--- src/rtl/change_dispenser.sv ---
// change_dispenser: greedy Rs5/Rs2/Rs1 change dispenser over a valid/ack hopper handshake with per-coin stock.
// Optional ack watchdog enabled by defining CHANGE_ACK_TIMEOUT_EN.
module change_dispenser #(
  parameter int AMT_W      = 8,
  parameter int CNT_W      = 6,
  parameter int STOCK_INIT = 20,
  parameter int TIMEOUT    = 255
) (
  input  logic             clk,
  input  logic             rst,
  input  logic             start,
  input  logic [AMT_W-1:0] amount,
  output logic             coin_req,
  output logic [2:0]       coin_code,
  input  logic             coin_ack,
  input  logic             refill,
  input  logic [2:0]       refill_code,
  input  logic [CNT_W-1:0] refill_cnt,
  output logic             busy,
  output logic             done,
  output logic             short_err,
  output logic             timeout_err,
  output logic [AMT_W-1:0] remaining
);
  typedef enum logic [1:0] {IDLE, SELECT, WAIT_ACK} state_t;
  state_t state, state_n;
  logic [CNT_W-1:0] stk5, stk2, stk1, stk5_n, stk2_n, stk1_n;
  logic [AMT_W-1:0] rem_n;
  logic [2:0] sel, code_n;
  logic req_n, done_n, short_n, to_n;
  function automatic logic [CNT_W-1:0] sat_add(input logic [CNT_W-1:0] a, input logic [CNT_W-1:0] b);
    logic [CNT_W:0] s;
    s = {1'b0, a} + {1'b0, b};
    return s[CNT_W] ? '1 : s[CNT_W-1:0];
  endfunction
  // coin codes equal their rupee value, so the code doubles as the amount to subtract
  assign sel = (remaining >= AMT_W'(5) && stk5 != '0) ? 3'b101 :
               (remaining >= AMT_W'(2) && stk2 != '0) ? 3'b010 :
               (remaining >= AMT_W'(1) && stk1 != '0) ? 3'b001 : 3'b000;
`ifdef CHANGE_ACK_TIMEOUT_EN
  localparam int TO_W = $clog2(TIMEOUT + 1);
  logic [TO_W-1:0] wd, wd_n;
`endif
  always_comb begin
    state_n = state;
    rem_n = remaining;
    stk5_n = stk5;
    stk2_n = stk2;
    stk1_n = stk1;
    req_n = coin_req;
    code_n = coin_code;
    done_n = 1'b0;
    short_n = 1'b0;
    to_n = 1'b0;
`ifdef CHANGE_ACK_TIMEOUT_EN
    wd_n = '0;
`endif
    case (state)
      IDLE: begin
        stk5_n = (refill && refill_code == 3'b101) ? sat_add(stk5, refill_cnt) : stk5;
        stk2_n = (refill && refill_code == 3'b010) ? sat_add(stk2, refill_cnt) : stk2;
        stk1_n = (refill && refill_code == 3'b001) ? sat_add(stk1, refill_cnt) : stk1;
        rem_n = start ? amount : remaining;
        state_n = start ? SELECT : IDLE;
      end
      SELECT: begin
        req_n = sel != 3'b000;
        code_n = sel;
        done_n = sel == 3'b000 && remaining == '0;
        short_n = sel == 3'b000 && remaining != '0;
        state_n = sel != 3'b000 ? WAIT_ACK : IDLE;
      end
      WAIT_ACK: begin
        if (coin_ack) begin
          req_n = 1'b0;
          code_n = 3'b000;
          rem_n = remaining - AMT_W'(coin_code);
          stk5_n = coin_code == 3'b101 ? stk5 - CNT_W'(1) : stk5;
          stk2_n = coin_code == 3'b010 ? stk2 - CNT_W'(1) : stk2;
          stk1_n = coin_code == 3'b001 ? stk1 - CNT_W'(1) : stk1;
          state_n = SELECT;
        end
`ifdef CHANGE_ACK_TIMEOUT_EN
        else begin
          wd_n = wd + TO_W'(1);
          to_n = wd_n == TO_W'(TIMEOUT);
          req_n = !to_n;
          code_n = to_n ? 3'b000 : coin_code;
          state_n = to_n ? IDLE : WAIT_ACK;
        end
`endif
      end
      default: state_n = IDLE;
    endcase
  end
  always_ff @(posedge clk or posedge rst) begin
    if (rst) begin
      state <= IDLE;
      remaining <= '0;
      stk5 <= CNT_W'(STOCK_INIT);
      stk2 <= CNT_W'(STOCK_INIT);
      stk1 <= CNT_W'(STOCK_INIT);
      coin_req <= 1'b0;
      coin_code <= 3'b000;
      busy <= 1'b0;
      done <= 1'b0;
      short_err <= 1'b0;
      timeout_err <= 1'b0;
    end else begin
      state <= state_n;
      remaining <= rem_n;
      stk5 <= stk5_n;
      stk2 <= stk2_n;
      stk1 <= stk1_n;
      coin_req <= req_n;
      coin_code <= code_n;
      busy <= state_n != IDLE;
      done <= done_n;
      short_err <= short_n;
      timeout_err <= to_n;
    end
  end
`ifdef CHANGE_ACK_TIMEOUT_EN
  always_ff @(posedge clk or posedge rst) begin
    if (rst) wd <= '0;
    else wd <= wd_n;
  end
`endif
endmodule

--- config.mk ---
export PLATFORM = asap7
export DESIGN_NAME = change_dispenser
export DESIGN_NICKNAME = d
export VERILOG_FILES = /design/src/rtl/change_dispenser.sv
export SDC_FILE = /design/constraint.sdc
export NUM_CORES = 1
export LEC_CHECK = 0
export BUFFER_PORTS_ARGS = -buffer_cell BUFx3_ASAP7_75t_R
export CAP_MARGIN = 20
export CORE_MARGIN = 1.5
export CORE_UTILIZATION = 45
export CORNER = TC
export CTS_BUF_LIST = BUFx4_ASAP7_75t_R
export CTS_CLUSTER_DIAMETER = 15
export CTS_CLUSTER_SIZE = 14
export DETAILED_ROUTE_END_ITERATION = 10
export GPL_TIMING_DRIVEN = 1
export PLACE_DENSITY = 0.61
export SKIP_CTS_REPAIR_TIMING = 1
export SLEW_MARGIN = 10
export SYNTH_ARGS = -nofsm -noshare
export SYNTH_HDL_FRONTEND = slang
export SYNTH_SLANG_ARGS = --single-unit
--- constraint.sdc ---
# times in ps, capacitances in fF
create_clock -name clk -period 480 [get_ports clk]
set_clock_uncertainty 5 [all_clocks]
set_input_delay 48 -clock clk [delete_from_list [all_inputs] [get_ports clk]]
set_output_delay 48 -clock clk [all_outputs]
set_load 2 [all_outputs]
==> run summary, run 1 <==
The number of synthesis warnings is 1. The pin count of the biggest net entering global routing is 28. The relative max-transition margin came out at 39.6%.

In the global route stage, overall resource usage came out at 7.07%. The achievable clock frequency came out at 2.46 GHz. Setup repair after global routing left no endpoint under its margin.

The half-perimeter wire length after placement came out at 799 um. Dividing the detail-routed via count by the number of cells gives 7.29. For this run, the post-layout net count is 461. Along the worst path, the maximum fanout reaches 8.

The number of clock buffers added by TritonCTS is 5. The height of the chip is 13.3 um. For hold timing, the worst endpoint is state[1]$_DFF_PP0_.

The total number of clock tree sinks came out at 35. The gate count of the mapped netlist is 376. In this run the most critical hold path is launched from coin_ack. The critical path is of the flip-flop to flip-flop type. The logic depth of the worst register-to-register path came out at 9.

The global-route wire length before repair is 1670 um. The level count of the clock H-tree came out at 2. For flop-to-flop paths, the worst setup slack is 74 ps. The post-route cell area is 53.3 um^2.

The share of final-layout standard cells stronger than drive strength 1 is 30.6%. The sequential share of the synthesized area came out at 27.7%. In this run the clock root is driven by a BUFx4_ASAP7_75t_R. The total of flip-flops plus latches after synthesis is 35. The final route contains 3688 vias.

The count of cells along the worst hold path is 3. The worst setup path is launched from a flip-flop. In this run the static leakage power is 0.0390 uW. The post-synthesis instance area is 47.9 um^2.

The number of distinct standard cells referenced by the synthesized netlist came out at 45. The area of the core region is 102 um^2. The total global routing overflow is 0.

The number of I/O port buffers is 36. The number of slew-limit violations in the final report is 0. The die span in x came out at 13.3 um. The most used flip-flop cell after synthesis is DFFASRHQNx1_ASAP7_75t_R. The worst hold-check path type is input port to flip-flop. STA classifies the critical path endpoint as a flip-flop.

The power per standard cell area came out at 12000 nW/um^2. The synthesis-to-finish area growth is 11.3%. The first detailed-routing pass ran for 3 iterations. The buffer depth of the longest clock path is 2.

The setup slack after layout is 74.0 ps. The clock slew seen by the registers of the worst setup and hold paths is 24 ps. The row count came out at 37. The post-route minimum period is 406 ps. The arrival time of the worst setup path came out at 437 ps.

At the later pin of the worst-skew pair, clock insertion delay measures 57 ps. The accumulated negative setup slack is 0 ps. The die covers 177 um^2. The cell area reported after detailed placement came out at 52.6 um^2.

The via count of the first global-routing pass came out at 3373. 38 I/O pins were placed. The endpoint of the worst register-to-register path is stk5[4]$_DFFE_PP1P_. The CTS tree is built. Routability-driven placement finished with a final weighted congestion of 0.555. For this configuration, the core starts out at a cell density of 46.7%. Before CTS, the worst setup slack after placement is 75.8 ps. The average detailed-routed wire length per instance is 2.06 um. The number of nets with antenna violations after routing came out at 0. The total length of routed wires is 1040 um. The run finished with clean final reports.

Setup violations remaining at the end of the flow were counted as 0. The share of async-settable or async-resettable flops after synthesis came out at 100%. The number of antenna diodes in the final layout is 0. The final count of hold timing violations came to 0. For the pin with the worst max-slew slack, the measured transition is 193 ps.

After layout, the design draws a total of 638 uW. The largest voltage drop on the vdd net came out at 4540 uV. The endpoint required time on the critical path is 511 ps.

The filler cell count is 584. The number of max-capacitance violations reported came out at 0. The number of DRC violations after detailed routing is 0. The fraction of the cycle the final worst path needs is 84.6%. The average cell area after synthesis is 0.127 um^2. In this run the critical register-to-register path is launched from stk5[1]$_DFFE_PP0P_.

The initial DRC count came out at 86.
## layer usage
metal | wire, um | track usage, % | up-vias
M1 | - | - | 1400
M6 | 0 | 0 | 0
M4 | 79 | 1.77 | 42
M3 | 495 | 13.5 | 198
M7 | 0 | 0 | -
M2 | 424 | 17.2 | 2048
M5 | 42 | 2.01 | 0
## cell usage after synthesis, types with 3 or more instances
master,n,share of area [%]
NAND2x1_ASAP7_75t_R,27,4.9
AO21x1_ASAP7_75t_R,26,4.7
OR4x1_ASAP7_75t_R,4,0.85
BUFx3_ASAP7_75t_R,5,0.91
OR2x2_ASAP7_75t_R,5,0.91
FAx1_ASAP7_75t_R,8,3.4
OA21x2_ASAP7_75t_R,8,1.7
AND3x1_ASAP7_75t_R,19,3.5
XNOR2x2_ASAP7_75t_R,7,2.3
MAJx2_ASAP7_75t_R,8,2.2
AO22x1_ASAP7_75t_R,3,0.82
XOR2x2_ASAP7_75t_R,4,1.3
AO32x1_ASAP7_75t_R,16,3.9
OA22x2_ASAP7_75t_R,4,1.2
AOI22x1_ASAP7_75t_R,9,2.7
BUFx2_ASAP7_75t_R,16,2.4
NAND3x1_ASAP7_75t_R,3,1.0
INVx1_ASAP7_75t_R,52,4.7
AO211x2_ASAP7_75t_R,7,3.4
OR5x1_ASAP7_75t_R,5,1.2
INVx2_ASAP7_75t_R,3,0.37
OR3x1_ASAP7_75t_R,13,2.4
AND4x1_ASAP7_75t_R,12,2.6
AOI21x1_ASAP7_75t_R,7,1.7
OAI21x1_ASAP7_75t_R,13,3.2
AND5x1_ASAP7_75t_R,5,1.2
OA211x2_ASAP7_75t_R,9,2.2
AND2x2_ASAP7_75t_R,19,3.5
DFFASRHQNx1_ASAP7_75t_R,35,28
OAI22x1_ASAP7_75t_R,3,0.91
## worst max path at each step
stage / endpoint / slack (ps) / start / depth (start not counted)
CTS: stk5[4]$_DFFE_PP1P_ / 74 / stk5[1]$_DFFE_PP0P_ / 9
floorplan: stk5[2]$_DFFE_PP1P_ / 91 / stk5[1]$_DFFE_PP0P_ / 9
global placement: stk5[2]$_DFFE_PP1P_ / 78 / stk5[1]$_DFFE_PP0P_ / 9
finish: stk5[4]$_DFFE_PP1P_ / 74 / stk5[1]$_DFFE_PP0P_ / 9
detailed placement: stk5[4]$_DFFE_PP1P_ / 76 / stk5[1]$_DFFE_PP0P_ / 9
global route: stk5[4]$_DFFE_PP1P_ / 61 / stk5[1]$_DFFE_PP0P_ / 9
## sequential cells by signal, summed over array words and instances (netlist names), 2 cells and up
register / count
coin_code: 3
remaining: 8
stk1: 6
state: 2
stk5: 6
stk2: 6
## area by class of cell
| class | count | area, um^2 | share of cell area [%] |
|---|---|---|---|
| Multi-Input combinational cell | 254 | 29.2 | 54.7 |
| Inverter | 58 | 2.81 | 5.28 |
| Tie cell | 36 | 1.57 | 2.95 |
| Tap cell | 74 | 2.16 | 4.05 |
| Sequential cell | 35 | 13.3 | 24.9 |
| Clock inverter | 2 | 0.146 | 0.273 |
| Timing Repair Buffer | 41 | 3.59 | 6.72 |
| Clock buffer | 6 | 0.612 | 1.15 |
## metrics by stage
step | util [%] | std cells | hold slack [ps]
6_report | 52.0 | 506 | 13.5
5_1_grt | 52.0 | 506 | 12.2
4_1_cts | 52.0 | 506 | 13.8
3_5_place_dp | 51.3 | 498 | 64.9
3_3_place_gp | 51.3 | 498 | 64.1
2_1_floorplan | - | 410 | 57.3
## cells by family (layout without fill, tap and decap cells)
group,after synthesis,count (layout),share of synthesized area [%]
simple gates,115,115,22.6
compound gates,112,112,29.0
buf+inv,85,107,11.2
flops,35,35,27.7
fa+ha+maj,16,16,5.60
xor+xnor,11,11,3.68
other cells,2,36,0.183
## critical path, cell delays in order, from the launching register on
cell and delay, ps:
DFFASRHQNx1_ASAP7_75t_R 90, OA211x2_ASAP7_75t_R 58, OR3x2_ASAP7_75t_R 39, FAx1_ASAP7_75t_R 30
INVx1_ASAP7_75t_R 19, MAJx2_ASAP7_75t_R 32, MAJx2_ASAP7_75t_R 32, AND2x2_ASAP7_75t_R 29
AO32x1_ASAP7_75t_R 35, AOI22x1_ASAP7_75t_R 16
## placed cells by master (no fill, tap or decap), types with 8 or more instances in the layout
master                   synthesis  routed
INVx1_ASAP7_75t_R               52      52
BUFx3_ASAP7_75t_R                5      41
DFFASRHQNx1_ASAP7_75t_R         35      35
TIEHIx1_ASAP7_75t_R              1      35
NAND2x1_ASAP7_75t_R             27      27
AO21x1_ASAP7_75t_R              26      26
AND2x2_ASAP7_75t_R              19      19
AND3x1_ASAP7_75t_R              19      19
AO32x1_ASAP7_75t_R              16      16
OR3x1_ASAP7_75t_R               13      13
OAI21x1_ASAP7_75t_R             13      13
AND4x1_ASAP7_75t_R              12      12
OA211x2_ASAP7_75t_R              9       9
AOI22x1_ASAP7_75t_R              9       9
MAJx2_ASAP7_75t_R                8       8
OA21x2_ASAP7_75t_R               8       8
FAx1_ASAP7_75t_R                 8       8
## report_power, final
part | total (uW) | switching (uW) | internal, uW | leakage [uW]
clock | 55.9 | 31.9 | 24.1 | 0.000870
sequential | 198 | 61.2 | 137 | 0.00647
combinational | 384 | 204 | 180 | 0.0317
Power figures use the tool's default switching activity.
==> run 2, diff against run 1 <==
Clock period 480 ps to 395 ps, I/O delays scaled along.
==> run summary, run 2 (synthesized netlist as in run 1, its figures left out) <==
The flow ran to the end, and the final reports show no timing, DRC or antenna violations. The net switching component of the power was 364 uW (+23%). The CTS tree is built. The utilization after layout is 53.1% (+1.1 points). The setup slack on the worst flop-to-flop path is 18 ps (-56 ps). The initial DRC count is 82 (-4.7%).

The post-route minimum period came out at 377 ps (-29.3 ps). The final count of hold timing violations was 0 (unchanged). The type of element launching the critical path is a flip-flop.

The combinational share of power came to 62.3% (+2.1 points). The arrival time of the worst setup path came out at 409 ps (-28 ps). The global-route wire length before repair was 1700 um (+1.8%). The vias per cell is 7.32 (+0.43%). The leakage power total came out at 0.0408 uW (+4.6%). The initial standard-cell utilization of the core came out at 46.7% (unchanged). The level count of the clock H-tree came out at 2 (unchanged). The maximum fanout along the worst path came to 6 (-2). The number of DRC violations after detailed routing is 0 (unchanged).

The I/O pin count is 38 (unchanged). The number of I/O port buffers was 36 (unchanged). The count of cells along the worst hold path is 3 (unchanged).

The internal cell power is 427 uW (+25%). The slew at the pin closest to its max-slew limit is 108 ps (-85.9 ps). The die span in x came to 13.3 um (unchanged). The largest voltage drop on the vdd net is 5970 uV (+31%). The path with the worst hold slack has its endpoint at state[1]$_DFF_PP0_. The relative max-transition margin is 66.4% (+27 points).

The full die area came out at 177 um^2 (unchanged). The clock insertion delay at the later pin of the skew report came out at 57 ps (about the same). The critical path goes through OA211x2, OR3x2, FAx1, INVx1, MAJx2, MAJx2, AND2x2, AO32x1, AOI22x1. The setup path with the least slack is of type flip-flop to flip-flop. The logic depth of the worst register-to-register path is 9 (unchanged). Setup repair after global routing left no endpoint under its margin. The detailed-router iteration count before antenna repair was 4 (+1). The largest individual stage delay along the critical path comes from the cell DFFASRHQNx1_ASAP7_75t_R.

The antenna diode count came out at 0 (unchanged). The share of final-layout standard cells stronger than drive strength 1 was 32.6% (+2.0 points). The pin count of the biggest net entering global routing came to 28 (unchanged). The number of nets in the final layout came out at 474 (+2.8%).

The portion of total power attributed to the clock network came to 8.6% (-0.2 points). The buffer depth of the longest clock path is 2 (unchanged). The cell family contributing the most delay on the critical path is compound AO/OA/AOI/OAI gates. The synthesis-to-finish area growth is 13.7%. The number of slew-limit violations in the final report was 0 (unchanged). The M2 usage came out at 17.2% (about the same). The total number of clock tree sinks is 35 (unchanged). The fraction of power spent switching nets is 46.0% (-0.52 points). In this run the critical register-to-register path is captured at stk5[4]$_DFFE_PP1P_. In this run the most critical hold path is launched from coin_ack. The count of buffer and inverter cells on the critical path came out at 1 (unchanged). The CTS root buffer is BUFx4_ASAP7_75t_R. The number of max-capacitance violations reported was 0 (unchanged). The cell repeated most along the worst path is MAJx2_ASAP7_75t_R. The height of the chip is 13.3 um (unchanged).

The number of nets with antenna violations after routing is 0 (unchanged). The total length of routed wires is 1050 um (+0.77%). The total of endpoints with negative setup slack in the final report came out at 0 (unchanged). The via count of the first global-routing pass came out at 3419 (+1.4%). The most common library cell in the layout ignoring fill and taps is BUFx3_ASAP7_75t_R. The half-perimeter wire length after placement came out at 818 um (+2.4%). The M4 track demand over resource is 1.71% (-0.067 points). The peak per-stage delay on the critical path came out at 77 ps (-14 ps).

The tightest min-delay check is of the input port to flip-flop type. The fraction of the cycle the final worst path needs came to 95.4% (+11 points). The average detailed-routed wire length per instance came out at 2.02 um (-1.8%). The power per standard cell area is 14500 nW/um^2 (+21%). The global routing M3 resource utilization came out at 14.2% (+0.68 points).

The accumulated negative setup slack came out at 0 ps (unchanged). The all-layer global routing usage came out at 7.22% (+0.15 points). The register with the most flip-flops in the final layout is remaining. The clock slew seen by the registers of the worst setup and hold paths was 24 ps (about the same). In the layout the commonest cells are 53 x BUFx3_ASAP7_75t_R, 52 x INVx1_ASAP7_75t_R, 35 x DFFASRHQNx1_ASAP7_75t_R, 35 x TIEHIx1_ASAP7_75t_R, 27 x NAND2x1_ASAP7_75t_R. The worst register-to-register path begins at stk5[2]$_DFFE_PP1P_.

The layer flagged by global routing as most heavily used is M2. The fraction of power consumed by sequential logic is 29.1% (-1.9 points). The area of the core region is 102 um^2 (unchanged). The number of buffers created by CTS came to 5 (unchanged). The sum of internal, switching and leakage power is 791 uW (+24%). The total global routing overflow is 0 (unchanged).

The achievable clock frequency is 2.65 GHz (+7.8%). The row count came out at 37 (unchanged). The endpoint required time on the critical path came out at 427 ps (-84 ps). The number of flip-flops in the largest register is 8 (unchanged). The total number of vias came out at 3799 (+3.0%).

The weighted congestion at the end of routability-driven global placement is 0.555 (+0.13%). STA classifies the critical path endpoint as a flip-flop.
## run 2: worst max path at each step
stage / startpoint / to / slack (ps) / cells past startpoint
after floorplan: stk5[1]$_DFFE_PP0P_ / stk5[2]$_DFFE_PP1P_ / 6 / 9
after global placement: refill_cnt[1] / stk5[3]$_DFFE_PP0P_ / 16 / 11
after detailed placement: refill_cnt[1] / stk5[1]$_DFFE_PP0P_ / 12 / 11
after CTS: stk5[2]$_DFFE_PP1P_ / stk5[4]$_DFFE_PP1P_ / 19 / 9
after global routing: stk5[2]$_DFFE_PP1P_ / stk5[4]$_DFFE_PP1P_ / 6 / 9
final: stk5[2]$_DFFE_PP1P_ / stk5[4]$_DFFE_PP1P_ / 18 / 9
## run 2: final cells by class
type,count,area (um^2)
Fill cell,583,48.0
Multi-Input combinational cell,254,29.2
Sequential cell,35,13.3
Timing Repair Buffer,54,4.71
Inverter,58,2.81
Tap cell,74,2.16
Tie cell,36,1.57
Clock buffer,6,0.612
Clock inverter,2,0.146
## run 2: power by group through the flow
| stage | logic [uW] | clock network, uW | registers, uW |
|---|---|---|---|
| 3_5_place_dp | 491 | 0 | 234 |
| 5_1_grt | 517 | 73.8 | 236 |
| 2_1_floorplan | 431 | 0 | 213 |
| 6_report | 492 | 67.9 | 230 |
| 4_1_cts | 492 | 69.8 | 231 |
| 3_3_place_gp | 490 | 0 | 233 |
## run 2: metrics by stage
stage	worst slack, ps	area, um^2	std cells	hold WS [ps]
2_1_floorplan	5.78	49.4	410	48.8
3_3_place_gp	16.2	53.6	510	64.3
3_5_place_dp	11.7	53.6	510	65.4
4_1_cts	19.5	54.4	518	-0.381
5_1_grt	6.27	54.5	519	0.796
6_report	18.3	54.5	519	3.86
## run 2: routing by layer
metal	part of all wire, %	vias up	routed length, um
M5	3.6	0	38
M3	48	212	505
M7	0	-	0
M6	0	0	0
M4	7.9	36	83
M1	-	1426	-
M2	40	2125	422
## run 2: worst reg2reg max path: cells and delay by family (launching register included)
| family | cells | stage delay, ps |
|---|---|---|
| compound gates | 3 | 95 |
| fa+ha+maj | 3 | 94 |
| simple gates | 2 | 68 |
| flops | 1 | 77 |
| buf+inv | 1 | 18 |
